`src/rtl/seg_display_pkg.sv`:
```
// Shared types, symbol constants and the 7-segment glyph table for the
// serial segment display path.
package seg_display_pkg;

    localparam int SYM_W = 5;
    localparam logic [SYM_W-1:0] SYM_BLANK = 5'd16;
    localparam logic [3:0]       SYM_ERR   = 4'hE;

    typedef enum logic [2:0] {
        IDLE,
        CONVERT,
        LOAD,
        SHIFT,
        LATCH
    } state_e;

    // Segment bit 0 = a ... bit 6 = g; anything outside 0..15 is dark.
    function automatic logic [6:0] seg7(input logic [SYM_W-1:0] sym);
        logic [6:0] seg;
        case (sym)
            5'd0:    seg = 7'h3F;
            5'd1:    seg = 7'h06;
            5'd2:    seg = 7'h5B;
            5'd3:    seg = 7'h4F;
            5'd4:    seg = 7'h66;
            5'd5:    seg = 7'h6D;
            5'd6:    seg = 7'h7D;
            5'd7:    seg = 7'h07;
            5'd8:    seg = 7'h7F;
            5'd9:    seg = 7'h6F;
            5'd10:   seg = 7'h77;
            5'd11:   seg = 7'h7C;
            5'd12:   seg = 7'h39;
            5'd13:   seg = 7'h5E;
            5'd14:   seg = 7'h79;
            5'd15:   seg = 7'h71;
            default: seg = 7'h00;
        endcase
        return seg;
    endfunction

endpackage

```
`src/rtl/seg_serial_display_if.sv`:
```
// Request/status and serial pin bundle between the sensor decode logic
// and the display driver.
interface seg_serial_display_if #(
    parameter int VAL_W = 10
);
    logic [VAL_W-1:0] value;
    logic             oor;
    logic [2:0]       dp_pos;
    logic             start;
    logic             busy;
    logic             done;
    logic             seg_ser;
    logic             seg_clk;
    logic             seg_latch;

    modport master (
        output value, oor, dp_pos, start,
        input  busy, done, seg_ser, seg_clk, seg_latch
    );

    modport slave (
        input  value, oor, dp_pos, start,
        output busy, done, seg_ser, seg_clk, seg_latch
    );
endinterface

```
`src/rtl/bcd_dd_conv.sv`:
```
// Sequential double-dabble binary-to-BCD converter: one bit per cycle,
// VAL_W cycles per conversion, sticky overflow when the result needs more digits.
module bcd_dd_conv #(
    parameter int VAL_W  = 10,
    parameter int DIGITS = 3
) (
    input  logic                  clk,
    input  logic                  rst_n,
    input  logic                  start,
    input  logic [VAL_W-1:0]      value,
    output logic                  done,
    output logic [4*DIGITS-1:0]   bcd,
    output logic                  ovf
);

    localparam int BCD_W = 4 * DIGITS;
    localparam int CNT_W = (VAL_W > 1) ? $clog2(VAL_W) : 1;

    logic [VAL_W-1:0] bin_q;
    logic [BCD_W-1:0] bcd_q;
    logic [BCD_W-1:0] adj;
    logic [CNT_W-1:0] cnt_q;
    logic             active_q;
    logic             ovf_q;

    function automatic logic [BCD_W-1:0] dd_adjust(input logic [BCD_W-1:0] b);
        logic [BCD_W-1:0] r;
        r = b;
        for (int i = 0; i < DIGITS; i++) begin
            if (b[4*i +: 4] >= 4'd5) r[4*i +: 4] = b[4*i +: 4] + 4'd3;
        end
        return r;
    endfunction

    assign adj  = dd_adjust(bcd_q);
    // High during the cycle whose edge commits the final step, so the
    // result is stable in the cycle right after.
    assign done = active_q && (cnt_q == CNT_W'(VAL_W - 1));
    assign bcd  = bcd_q;
    assign ovf  = ovf_q;

    always_ff @(posedge clk) begin
        if (!rst_n) begin
            bin_q    <= '0;
            bcd_q    <= '0;
            cnt_q    <= '0;
            active_q <= 1'b0;
            ovf_q    <= 1'b0;
        end else if (start) begin
            bin_q    <= value;
            bcd_q    <= '0;
            cnt_q    <= '0;
            active_q <= 1'b1;
            ovf_q    <= 1'b0;
        end else if (active_q) begin
            // A one leaving the top nibble means the value needs another digit.
            bin_q    <= bin_q << 1;
            bcd_q    <= {adj[BCD_W-2:0], bin_q[VAL_W-1]};
            ovf_q    <= ovf_q | adj[BCD_W-1];
            cnt_q    <= cnt_q + CNT_W'(1);
            if (done) active_q <= 1'b0;
        end
    end

endmodule

```
`src/rtl/seg_serial_display.sv`:
```
// Reading-to-serial 7-segment driver: BCD conversion, glyph/frame build and
// clocked shift-out to an external shift-register chain with a latch strobe.
module seg_serial_display
    import seg_display_pkg::*;
#(
    parameter int         NUM_DIGITS   = 4,
    parameter int         VAL_W        = 10,
    parameter int         CLK_DIV_LOG2 = 10,
    parameter logic [3:0] UNIT_CODE    = 4'hC,
    parameter bit         BLANK_LZ     = 1'b1,
    parameter bit         INVERT_SER   = 1'b1
) (
    input  logic                 clk,
    input  logic                 rst_n,
    seg_serial_display_if.slave  bus
);

    localparam int FRAME_W = 8 * NUM_DIGITS;
    localparam int BCD_W   = 4 * (NUM_DIGITS - 1);
    localparam int BIT_CW  = $clog2(FRAME_W);
    localparam int DIV_W   = CLK_DIV_LOG2;

    state_e             state_q, state_d;
    logic               err_q;
    logic [2:0]         dp_q;
    logic [FRAME_W-1:0] frame_q, frame_d;
    logic [BIT_CW-1:0]  bit_cnt_q;
    logic [DIV_W-1:0]   div_cnt_q, div_nxt;
    logic               busy_q, busy_d;
    logic               done_q, done_d;
    logic               ser_q, ser_d;
    logic               sclk_q, sclk_d;
    logic               latch_q, latch_d;

    logic               accept;
    logic               conv_start;
    logic               conv_done;
    logic               conv_ovf;
    logic [BCD_W-1:0]   conv_bcd;
    logic               div_last;
    logic               bit_last;

    // Upper half carries {g,f,a,b} per position MSD..LSD, lower half carries
    // {dp,e,d,c} per position LSD..MSD; position 0 is the unit glyph.
    function automatic logic [FRAME_W-1:0] build_frame(
        input logic             err,
        input logic [2:0]       dp,
        input logic [BCD_W-1:0] digits
    );
        logic [FRAME_W-1:0] f;
        logic [SYM_W-1:0]   sym;
        logic [6:0]         seg;
        logic [3:0]         nib;
        logic               lead;
        logic               dpb;
        int                 q;
        f    = '0;
        lead = BLANK_LZ;
        for (int p = NUM_DIGITS - 1; p >= 0; p--) begin
            q   = (p > 0) ? p - 1 : 0;
            nib = digits[4*q +: 4];
            if (err) begin
                sym = {1'b0, SYM_ERR};
            end else if (p == 0) begin
                sym = {1'b0, UNIT_CODE};
            end else if (lead && (nib == 4'd0) && (p > 1)) begin
                sym = SYM_BLANK;
            end else begin
                sym  = {1'b0, nib};
                lead = 1'b0;
            end
            dpb = !err && (p != 0) && (dp == 3'(p));
            seg = seg7(sym);
            f[4*NUM_DIGITS + 4*p +: 4]  = {seg[6], seg[5], seg[0], seg[1]};
            f[4*(NUM_DIGITS-1-p) +: 4]  = {dpb, seg[4], seg[3], seg[2]};
        end
        return f;
    endfunction

    bcd_dd_conv #(
        .VAL_W  (VAL_W),
        .DIGITS (NUM_DIGITS - 1)
    ) u_conv (
        .clk   (clk),
        .rst_n (rst_n),
        .start (conv_start),
        .value (bus.value),
        .done  (conv_done),
        .bcd   (conv_bcd),
        .ovf   (conv_ovf)
    );

    assign accept     = (state_q == IDLE) && bus.start;
    assign conv_start = accept && !bus.oor;
    assign div_nxt    = div_cnt_q + DIV_W'(1);
    assign div_last   = &div_cnt_q;
    assign bit_last   = (bit_cnt_q == BIT_CW'(FRAME_W - 1));
    assign frame_d    = build_frame(err_q | conv_ovf, dp_q, conv_bcd);

    always_comb begin
        state_d = state_q;
        busy_d  = busy_q;
        done_d  = 1'b0;
        ser_d   = ser_q;
        sclk_d  = 1'b0;
        latch_d = 1'b0;
        case (state_q)
            IDLE: begin
                if (bus.start) begin
                    busy_d  = 1'b1;
                    state_d = bus.oor ? LOAD : CONVERT;
                end
            end
            CONVERT: begin
                if (conv_done) state_d = LOAD;
            end
            LOAD: begin
                state_d = SHIFT;
                ser_d   = frame_d[0] ^ INVERT_SER;
            end
            SHIFT: begin
                // Shift clock rises halfway through each bit period.
                sclk_d = div_nxt[DIV_W-1];
                if (div_last) begin
                    if (bit_last) begin
                        state_d = LATCH;
                        latch_d = 1'b1;
                    end else begin
                        ser_d = frame_q[1] ^ INVERT_SER;
                    end
                end
            end
            LATCH: begin
                if (div_last) begin
                    state_d = IDLE;
                    done_d  = 1'b1;
                    busy_d  = 1'b0;
                end else begin
                    latch_d = 1'b1;
                end
            end
            default: state_d = IDLE;
        endcase
    end

    always_ff @(posedge clk) begin
        if (!rst_n) begin
            state_q   <= IDLE;
            busy_q    <= 1'b0;
            done_q    <= 1'b0;
            ser_q     <= 1'b0;
            sclk_q    <= 1'b0;
            latch_q   <= 1'b0;
            err_q     <= 1'b0;
            dp_q      <= '0;
            frame_q   <= '0;
            bit_cnt_q <= '0;
            div_cnt_q <= '0;
        end else begin
            state_q <= state_d;
            busy_q  <= busy_d;
            done_q  <= done_d;
            ser_q   <= ser_d;
            sclk_q  <= sclk_d;
            latch_q <= latch_d;
            if (accept) begin
                err_q <= bus.oor;
                dp_q  <= bus.dp_pos;
            end
            case (state_q)
                LOAD: begin
                    frame_q   <= frame_d;
                    bit_cnt_q <= '0;
                    div_cnt_q <= '0;
                end
                SHIFT: begin
                    div_cnt_q <= div_nxt;
                    if (div_last && !bit_last) begin
                        bit_cnt_q <= bit_cnt_q + BIT_CW'(1);
                        frame_q   <= frame_q >> 1;
                    end
                end
                LATCH:   div_cnt_q <= div_nxt;
                default: ;
            endcase
        end
    end

    assign bus.busy      = busy_q;
    assign bus.done      = done_q;
    assign bus.seg_ser   = ser_q;
    assign bus.seg_clk   = sclk_q;
    assign bus.seg_latch = latch_q;

endmodule

```
`src/flat_wrapper.sv`:
```
// flat-port wrapper written by rule: the top's interface ports become plain ports
module seg_serial_display_flat import seg_display_pkg::*;
#(
    parameter int         NUM_DIGITS   = 4,
    parameter int         VAL_W        = 10,
    parameter int         CLK_DIV_LOG2 = 10,
    parameter logic [3:0] UNIT_CODE    = 4'hC,
    parameter bit         BLANK_LZ     = 1'b1,
    parameter bit         INVERT_SER   = 1'b1
)
  (clk, rst_n, bus_value, bus_oor, bus_dp_pos, bus_start, bus_busy, bus_done, bus_seg_ser, bus_seg_clk, bus_seg_latch);
  seg_serial_display_if #(.VAL_W(VAL_W)) bus_i ();
  input  logic clk;
  input  logic rst_n;
  input wire logic [$bits(bus_i.value)-1:0] bus_value;
  input wire logic [$bits(bus_i.oor)-1:0] bus_oor;
  input wire logic [$bits(bus_i.dp_pos)-1:0] bus_dp_pos;
  input wire logic [$bits(bus_i.start)-1:0] bus_start;
  output wire logic [$bits(bus_i.busy)-1:0] bus_busy;
  output wire logic [$bits(bus_i.done)-1:0] bus_done;
  output wire logic [$bits(bus_i.seg_ser)-1:0] bus_seg_ser;
  output wire logic [$bits(bus_i.seg_clk)-1:0] bus_seg_clk;
  output wire logic [$bits(bus_i.seg_latch)-1:0] bus_seg_latch;
  assign bus_i.value = bus_value;
  assign bus_i.oor = bus_oor;
  assign bus_i.dp_pos = bus_dp_pos;
  assign bus_i.start = bus_start;
  assign bus_busy = bus_i.busy;
  assign bus_done = bus_i.done;
  assign bus_seg_ser = bus_i.seg_ser;
  assign bus_seg_clk = bus_i.seg_clk;
  assign bus_seg_latch = bus_i.seg_latch;
  seg_serial_display #(.NUM_DIGITS(NUM_DIGITS), .VAL_W(VAL_W), .CLK_DIV_LOG2(CLK_DIV_LOG2), .UNIT_CODE(UNIT_CODE), .BLANK_LZ(BLANK_LZ), .INVERT_SER(INVERT_SER)) u_core (.clk(clk), .rst_n(rst_n), .bus(bus_i));
endmodule
```
`config.mk`:
```
export PLATFORM = asap7
export DESIGN_NAME = seg_serial_display_flat
export DESIGN_NICKNAME = d
export VERILOG_FILES = /design/src/rtl/seg_display_pkg.sv /design/src/rtl/seg_serial_display_if.sv /design/src/rtl/bcd_dd_conv.sv /design/src/rtl/seg_serial_display.sv /design/src/flat_wrapper.sv
export SDC_FILE = /design/constraint.sdc
export NUM_CORES = 1
export LEC_CHECK = 0
export ABC_AREA = 1
export BUFFER_PORTS_ARGS = -buffer_cell BUFx4_ASAP7_75t_R
export CAP_MARGIN = 25
export CORE_UTILIZATION = 60
export CORNER = TC
export DETAILED_ROUTE_END_ITERATION = 12
export PLACE_DENSITY = 0.84
export SLEW_MARGIN = 20
export SYNTH_ARGS = -nofsm -noshare
export SYNTH_HDL_FRONTEND = slang
export SYNTH_HIERARCHICAL = 1
export SYNTH_MINIMUM_KEEP_SIZE = 0
export SYNTH_SLANG_ARGS = --single-unit
```
`constraint.sdc`:
```
# times in ps, capacitances in fF
create_clock -name clk -period 585 [get_ports clk]
set_input_delay 58.5 -clock clk [delete_from_list [all_inputs] [get_ports clk]]
set_output_delay 58.5 -clock clk [all_outputs]
set_load 10 [all_outputs]
```
* After elaboration in Yosys (flattened, before gate mapping)
Memory sizes are Yosys's and may differ from the RTL's.
Cells that the tools add are included.
** Word-level totals
- Register bits :: 87
- ROM bits :: 448
- Logic and storage cells :: 120
- Memories kept :: 4
** Memories
- (name not given) :: words 16, width 7, read ports 1, clocked after Yosys merged registers in 0, write ports 0, RTL line seg_display_pkg.sv:20 : case (sym)
- (name not given) :: words 16, width 7, read ports 1, clocked after Yosys merged registers in 0, write ports 0, RTL line seg_display_pkg.sv:20
- (name not given) :: words 16, width 7, read ports 1, clocked after Yosys merged registers in 0, write ports 0, RTL line seg_display_pkg.sv:20
- (name not given) :: words 16, width 7, read ports 1, clocked after Yosys merged registers in 0, write ports 0, RTL line seg_display_pkg.sv:20
** Operators by class
- Add/subtract/negate cells :: 6
- Order comparisons :: 3
- Equal/unequal tests :: 16
- Mux-type cells :: 43
- Bitwise operators :: 5
- Reductions and logical operators :: 27
** Operators with widths (count)
- 32-bit case mux with 2 select lines :: 1
- 32-bit two-way mux :: 1
- 7-bit two-way mux :: 4
- 5-bit two-way mux :: 5
- 10-bit two-way mux :: 2
- 10-bit case mux with 2 select lines :: 1
- 4-bit two-way mux :: 4
- 3-bit two-way mux :: 5
- 3-bit case mux with 5 select lines :: 1
- 1-bit two-way mux :: 13
- 4-bit by 2-bit adder with 4-bit output (second input constant) :: 3
- 3-bit by 2-bit equality test with 1-bit output (second input constant) :: 4
- 4-bit by 3-bit >= comparator with 1-bit output (second input constant) :: 3
- 10-bit by 1-bit adder with 10-bit output (second input constant) :: 1
- 2-bit by 1-bit != test with 1-bit output (second input constant) :: 5
- 5-bit case mux with 2 select lines :: 1
- 10-bit AND reduction :: 1
- 1-bit logical AND :: 8
- 4-bit zero test :: 2
- 2-bit nonzero test :: 4
- 3-bit by 1-bit equality test with 1-bit output (second input constant) :: 2
- 1-bit case mux with 2 select lines :: 3
- 2-bit AND reduction :: 3
- 3-bit AND reduction :: 2
- other kinds (13) :: 21

* Depth between registers and ports, before layout
An unclocked memory read counts as a cell.
- Depth after elaboration :: 9
- Depth in mapped cells :: 11
- Depth with buffers taken out :: 9

* Cells and area by module
Netlist, hierarchy kept.
** Modules (own cells, without submodules)
- seg_serial_display :: times used 1, cells each 516, area each 59.632 um2
- bcd_dd_conv :: times used 1, cells each 171, area each 22.380 um2

* Least setup slack after synthesis
No wires, ideal clock.
- Kind :: register to register
- Start point :: register u_core.state_q[0]
- End point :: register u_core.u_conv.active_q
- Library setup time :: 20.7 ps
- Data arrival time :: 288.1 ps
- Data required time :: 564.3 ps
- Slack :: 276.3 ps
- Cell stages (with the launch flop) :: 9
- Path buffers :: 2
- Clock period less this slack :: 308.7 ps
- Cell sequence :: DFFHQNx1 INVx2 OR3x1 BUFx2 NOR2x1 INVx2 BUFx3 AO21x1 AOI21x1
** Between the ends
- Word-level cells in the longest chain between the ends :: 4
** RTL lines
- from (decl) :: RTL line seg_serial_display.sv:23 : state_e state_q, state_d;
- from (signal assigned) :: RTL line seg_serial_display.sv:160 : state_q <= state_d;
- 3-bit zero test :: RTL line seg_serial_display.sv:93 : assign accept = (state_q == IDLE) && bus.start;
- 1-bit logical AND :: RTL line seg_serial_display.sv:93
- 1-bit logical AND :: RTL line seg_serial_display.sv:94 : assign conv_start = accept && !bus.oor;
- net u_core.conv_start :: RTL line seg_serial_display.sv:36 : logic conv_start;
- 1-bit two-way mux :: RTL line bcd_dd_conv.sv:49 : end else if (start) begin
- to (signal assigned) :: RTL line bcd_dd_conv.sv:47 : active_q <= 1'b0;
- to (signal assigned) :: RTL line bcd_dd_conv.sv:53 : active_q <= 1'b1;
- to (signal assigned) :: RTL line bcd_dd_conv.sv:61 : if (done) active_q <= 1'b0;
- to (decl) :: RTL line bcd_dd_conv.sv:23 : logic active_q;
The timed path passes the listed nets, and every way through them passes these cells.
A chain may end at the register's enable or synchronous reset.

* Final worst setup path
- Start point :: register u_core.state_q[0]
- End point :: register u_core.frame_q[22]
** Between the ends
- Word-level cells in the longest chain between the ends :: 3
- Elaborated cells between the ends (all ways) :: 6
- Classes of those cells :: eq/ne (3); mux (1); reduce/logical (2)
** RTL lines
- 3-bit by 2-bit equality test with 1-bit output :: RTL line seg_serial_display.sv:170 : case (state_q)
- 2-bit by 1-bit != test with 1-bit output (no line) or 2-bit nonzero test (tied branches)
- 2-bit AND reduction (no line)
- to (signal assigned) :: RTL line seg_serial_display.sv:172 : frame_q <= frame_d;
- to (signal assigned) :: RTL line seg_serial_display.sv:180 : frame_q <= frame_q >> 1;
- to (decl) :: RTL line seg_serial_display.sv:26 : logic [FRAME_W-1:0] frame_q, frame_d;
Several ways; a longest one is shown, not always the timed one.

==> key figures <==
Clock tree
  • CTS tree: built
  • CTS H-tree depth: 3
  • Post_cts resized: 0
  • Hold_buf cts: 0
  • Reg clk slew, reported paths: about 28 ps
  • Clock buffer count from CTS: 9
  • Clock Latency Late Sink: between 60 and 70 ps
  • TritonCTS Sinks: 86
  • Post-CTS setup buffers: 0
  • Clock root buffer: BUFx4
  • CTS max path bufs: 2

Setup path
  • Startpoint types: register
  • WP data arrival: 465 ps
  • Worst Setup Path Type: reg -> reg
  • Internal reg-to-reg setup slack: roughly 170 ps
  • Worst Setup End Kind: register
  • WP data required: 636 ps
  • Worst-path fanout max: 38

Global routing
  • Largest net degree at the start of global routing: between 40 and 50
  • Vias in the first global route: 5280
  • M2 Use GR: between 20% and 30%
  • M3 Use GR: 19.1%
  • Grt M4 use: under 10%
  • Global route hottest layer: M2
  • GR Overflow Total: 0
  • First-pass GRT wire length: around 2300 um
  • Total track usage: a little under a tenth

STA
  • Final Hold Viols: 0
  • Hold Slack: 19.4 ps
  • Min cycle time layout: between 400 and 500 ps
  • Clk_skew: roughly 4.4 ps
  • Final setup fails: 0
  • Max transition margin: 42.7%
  • Slew Viols, Final: 0
  • TNS Setup: 0 ps
  • Fmax: 2420 MHz
  • Period utilisation layout: a little over two thirds
  • RSZ-0062 raised after global routing: false
  • Slew of the pin with the lowest slew margin: roughly 180 ps

Floorplan
  • Die Wd: around 14 um
  • FP Rows: 43
  • Core area: ~140 um2
  • DIE AREA: roughly 190 um2
  • Chip Height: between 10 and 15 um
  • Starting Density: 60.6%
  • Top Ports: 22

Placement
  • Placed Cells: approximately 770
  • Hpwl dp: roughly 1000 um
  • Routability cong.: 0.553
  • Placed cell areas: 84.1 um2
  • PortBufs: 21

Status
  • Outcome: finished, final reports clean

Power
  • Sw frac: 37.0%
  • Combinational fraction of design power: 37.0%
  • Cell Int Power: 0.000392 W
  • PwrDens: 7140 nW/um2
  • Sequential power share: roughly 37%
  • Static Leakage: around 73 nW
  • Switch Pwr: about 0.00023 W
  • VDD IR max: around 2.4 mV
  • Clock power share: 26.4%

Layout
  • Antenna fix cells: 0
  • Syn-to-layout area delta: 6.20%
  • Fin cells: roughly 780
  • Most frequent cells in the layout: INVx1, DFFHQNx1, AOI21x1
  • Final core occ: between 60% and 70%
  • Commonest non-fill, non-tap cell in the layout: INVx1
  • Share of cells above drive strength 1: approximately 17%
  • Nets: between 700 and 800
  • Final instance area: between 80 and 90 um2

Detailed routing
  • Routed Antenna Nets: 0
  • Wire per inst: approximately 1.7 um
  • # DRC: 0
  • Average vias per placed instance: slightly above 7
  • Routed wire length: around 1300 um
  • Starting DRT DRC Count: 86
  • Vias post-DR: about 5500
  • DRT Pass-1 Iters: 3

Run
  • Max Cap Viol: 0

Min path
  • Hold Path Class: in -> reg

Synth
  • Avg Cell Area, Syn: 0.119 um2
  • Synth Cell Area: approximately 82 um2
  • Yosys Warn Count: 34
  • Synth unique cells: 32
  • Cells after synthesis: roughly 690
  • Sequential share of the synthesized area: 30.6%
  • Synth Net Count: about 700
  • Flops & latches, synth: 86
## per-stage QoR
stage,setup slack [ps],total power (W)
3_5_place_dp,177,0.000464
2_1_floorplan,276,0.000448
3_3_place_gp,183,0.000460
4_1_cts,178,0.000623
6_report,171,0.000622
5_1_grt,159,0.000642
## kinds of logic after synthesis
group / Yosys count / share of synthesized area (%)
flops: 86 / 30.6
simple gates: 230 / 26.7
compound gates: 233 / 32.9
xor+xnor: 3 / 0.587
buf+inv: 135 / 9.26
## synth_stat cells, drive strengths merged
library cell | n | area (um2)
XOR2 | 2 | 0.321
INV | 101 | 4.58
OA211 | 3 | 0.350
OA21 | 31 | 3.16
OR4 | 5 | 0.510
AOI22 | 3 | 0.437
OAI22 | 1 | 0.146
DFFHQN | 86 | 25.1
NAND2 | 75 | 6.68
AND2 | 11 | 0.962
AOI211 | 15 | 2.62
XNOR2 | 1 | 0.160
AND3 | 32 | 2.80
OR3 | 18 | 1.57
AND4 | 6 | 0.612
OAI21 | 64 | 7.46
NAND3 | 13 | 2.08
NOR3 | 3 | 0.481
AO21 | 31 | 2.71
OR2 | 7 | 0.612
NOR2 | 60 | 5.60
BUF | 34 | 3.02
AOI21 | 83 | 9.68
AO22 | 1 | 0.131
AO211 | 1 | 0.233
## state kept, by name, summed over array words and instances, names as in the netlist
signal	cells
u_core/bus.seg_ser	1
u_core/div_cnt_q	10
u_core/err_q	1
u_core/u_conv/bcd	12
u_core/bus.busy	1
u_core/u_conv/ovf	1
u_core/u_conv/active_q	1
u_core/bus.seg_clk	1
u_core/bit_cnt_q	5
u_core/bus.done	1
u_core/frame_q	31
u_core/u_conv/bin_q	10
u_core/bus.seg_latch	1
u_core/dp_q	3
u_core/u_conv/cnt_q	4
u_core/state_q	3
## layout make-up
cell class / instances / area [um2]
clock buffer: 14 / 2.74
clock inverter: 2 / 0.219
fill: 659 / 48.3
inverter: 101 / 4.58
multi-input combinational: 466 / 49.3
sequential: 86 / 25.1
tap: 86 / 2.51
timing repair buffer: 26 / 2.64
## path summary, 6_finish.rpt
check,startpoint,to,cells past startpoint
setup / recovery,u_core/state_q[0],u_core/frame_q[22],8
hold / removal,bus_value[2],u_core/u_conv/bin_q[2],3
setup reg to reg,u_core/state_q[0],u_core/frame_q[22],8
hold reg to reg,u_core/u_conv/ovf,u_core/u_conv/ovf,1
## critical path, stage by stage (launching register included)
cell and delay, ps:
DFFHQNx1 75, INVx2 44, AND3x1 39, INVx2 11, AOI21x1 31, NOR2x2 81, BUFx6f 59, OR2x2 33
AOI21x1 11
## power by group through the flow
stage / logic (W) / registers (W) / clock network [W]
detailed placement: 0.000229 / 0.000235 / 0
global placement: 0.000225 / 0.000235 / 0
finish: 0.000230 / 0.000228 / 0.000164
CTS: 0.000230 / 0.000228 / 0.000166
floorplan: 0.000215 / 0.000233 / 0
global route: 0.000242 / 0.000229 / 0.000171
## metal layers
layer | vias to the layer above | routed length [um]
M3 | 225 | 711
M1 | 2280 | -
M5 | 0 | 26
M6 | 0 | 0
M4 | 25 | 82
M2 | 3000 | 512
M7 | - | 0
Note: power is estimated with default switching activity, not from simulation.
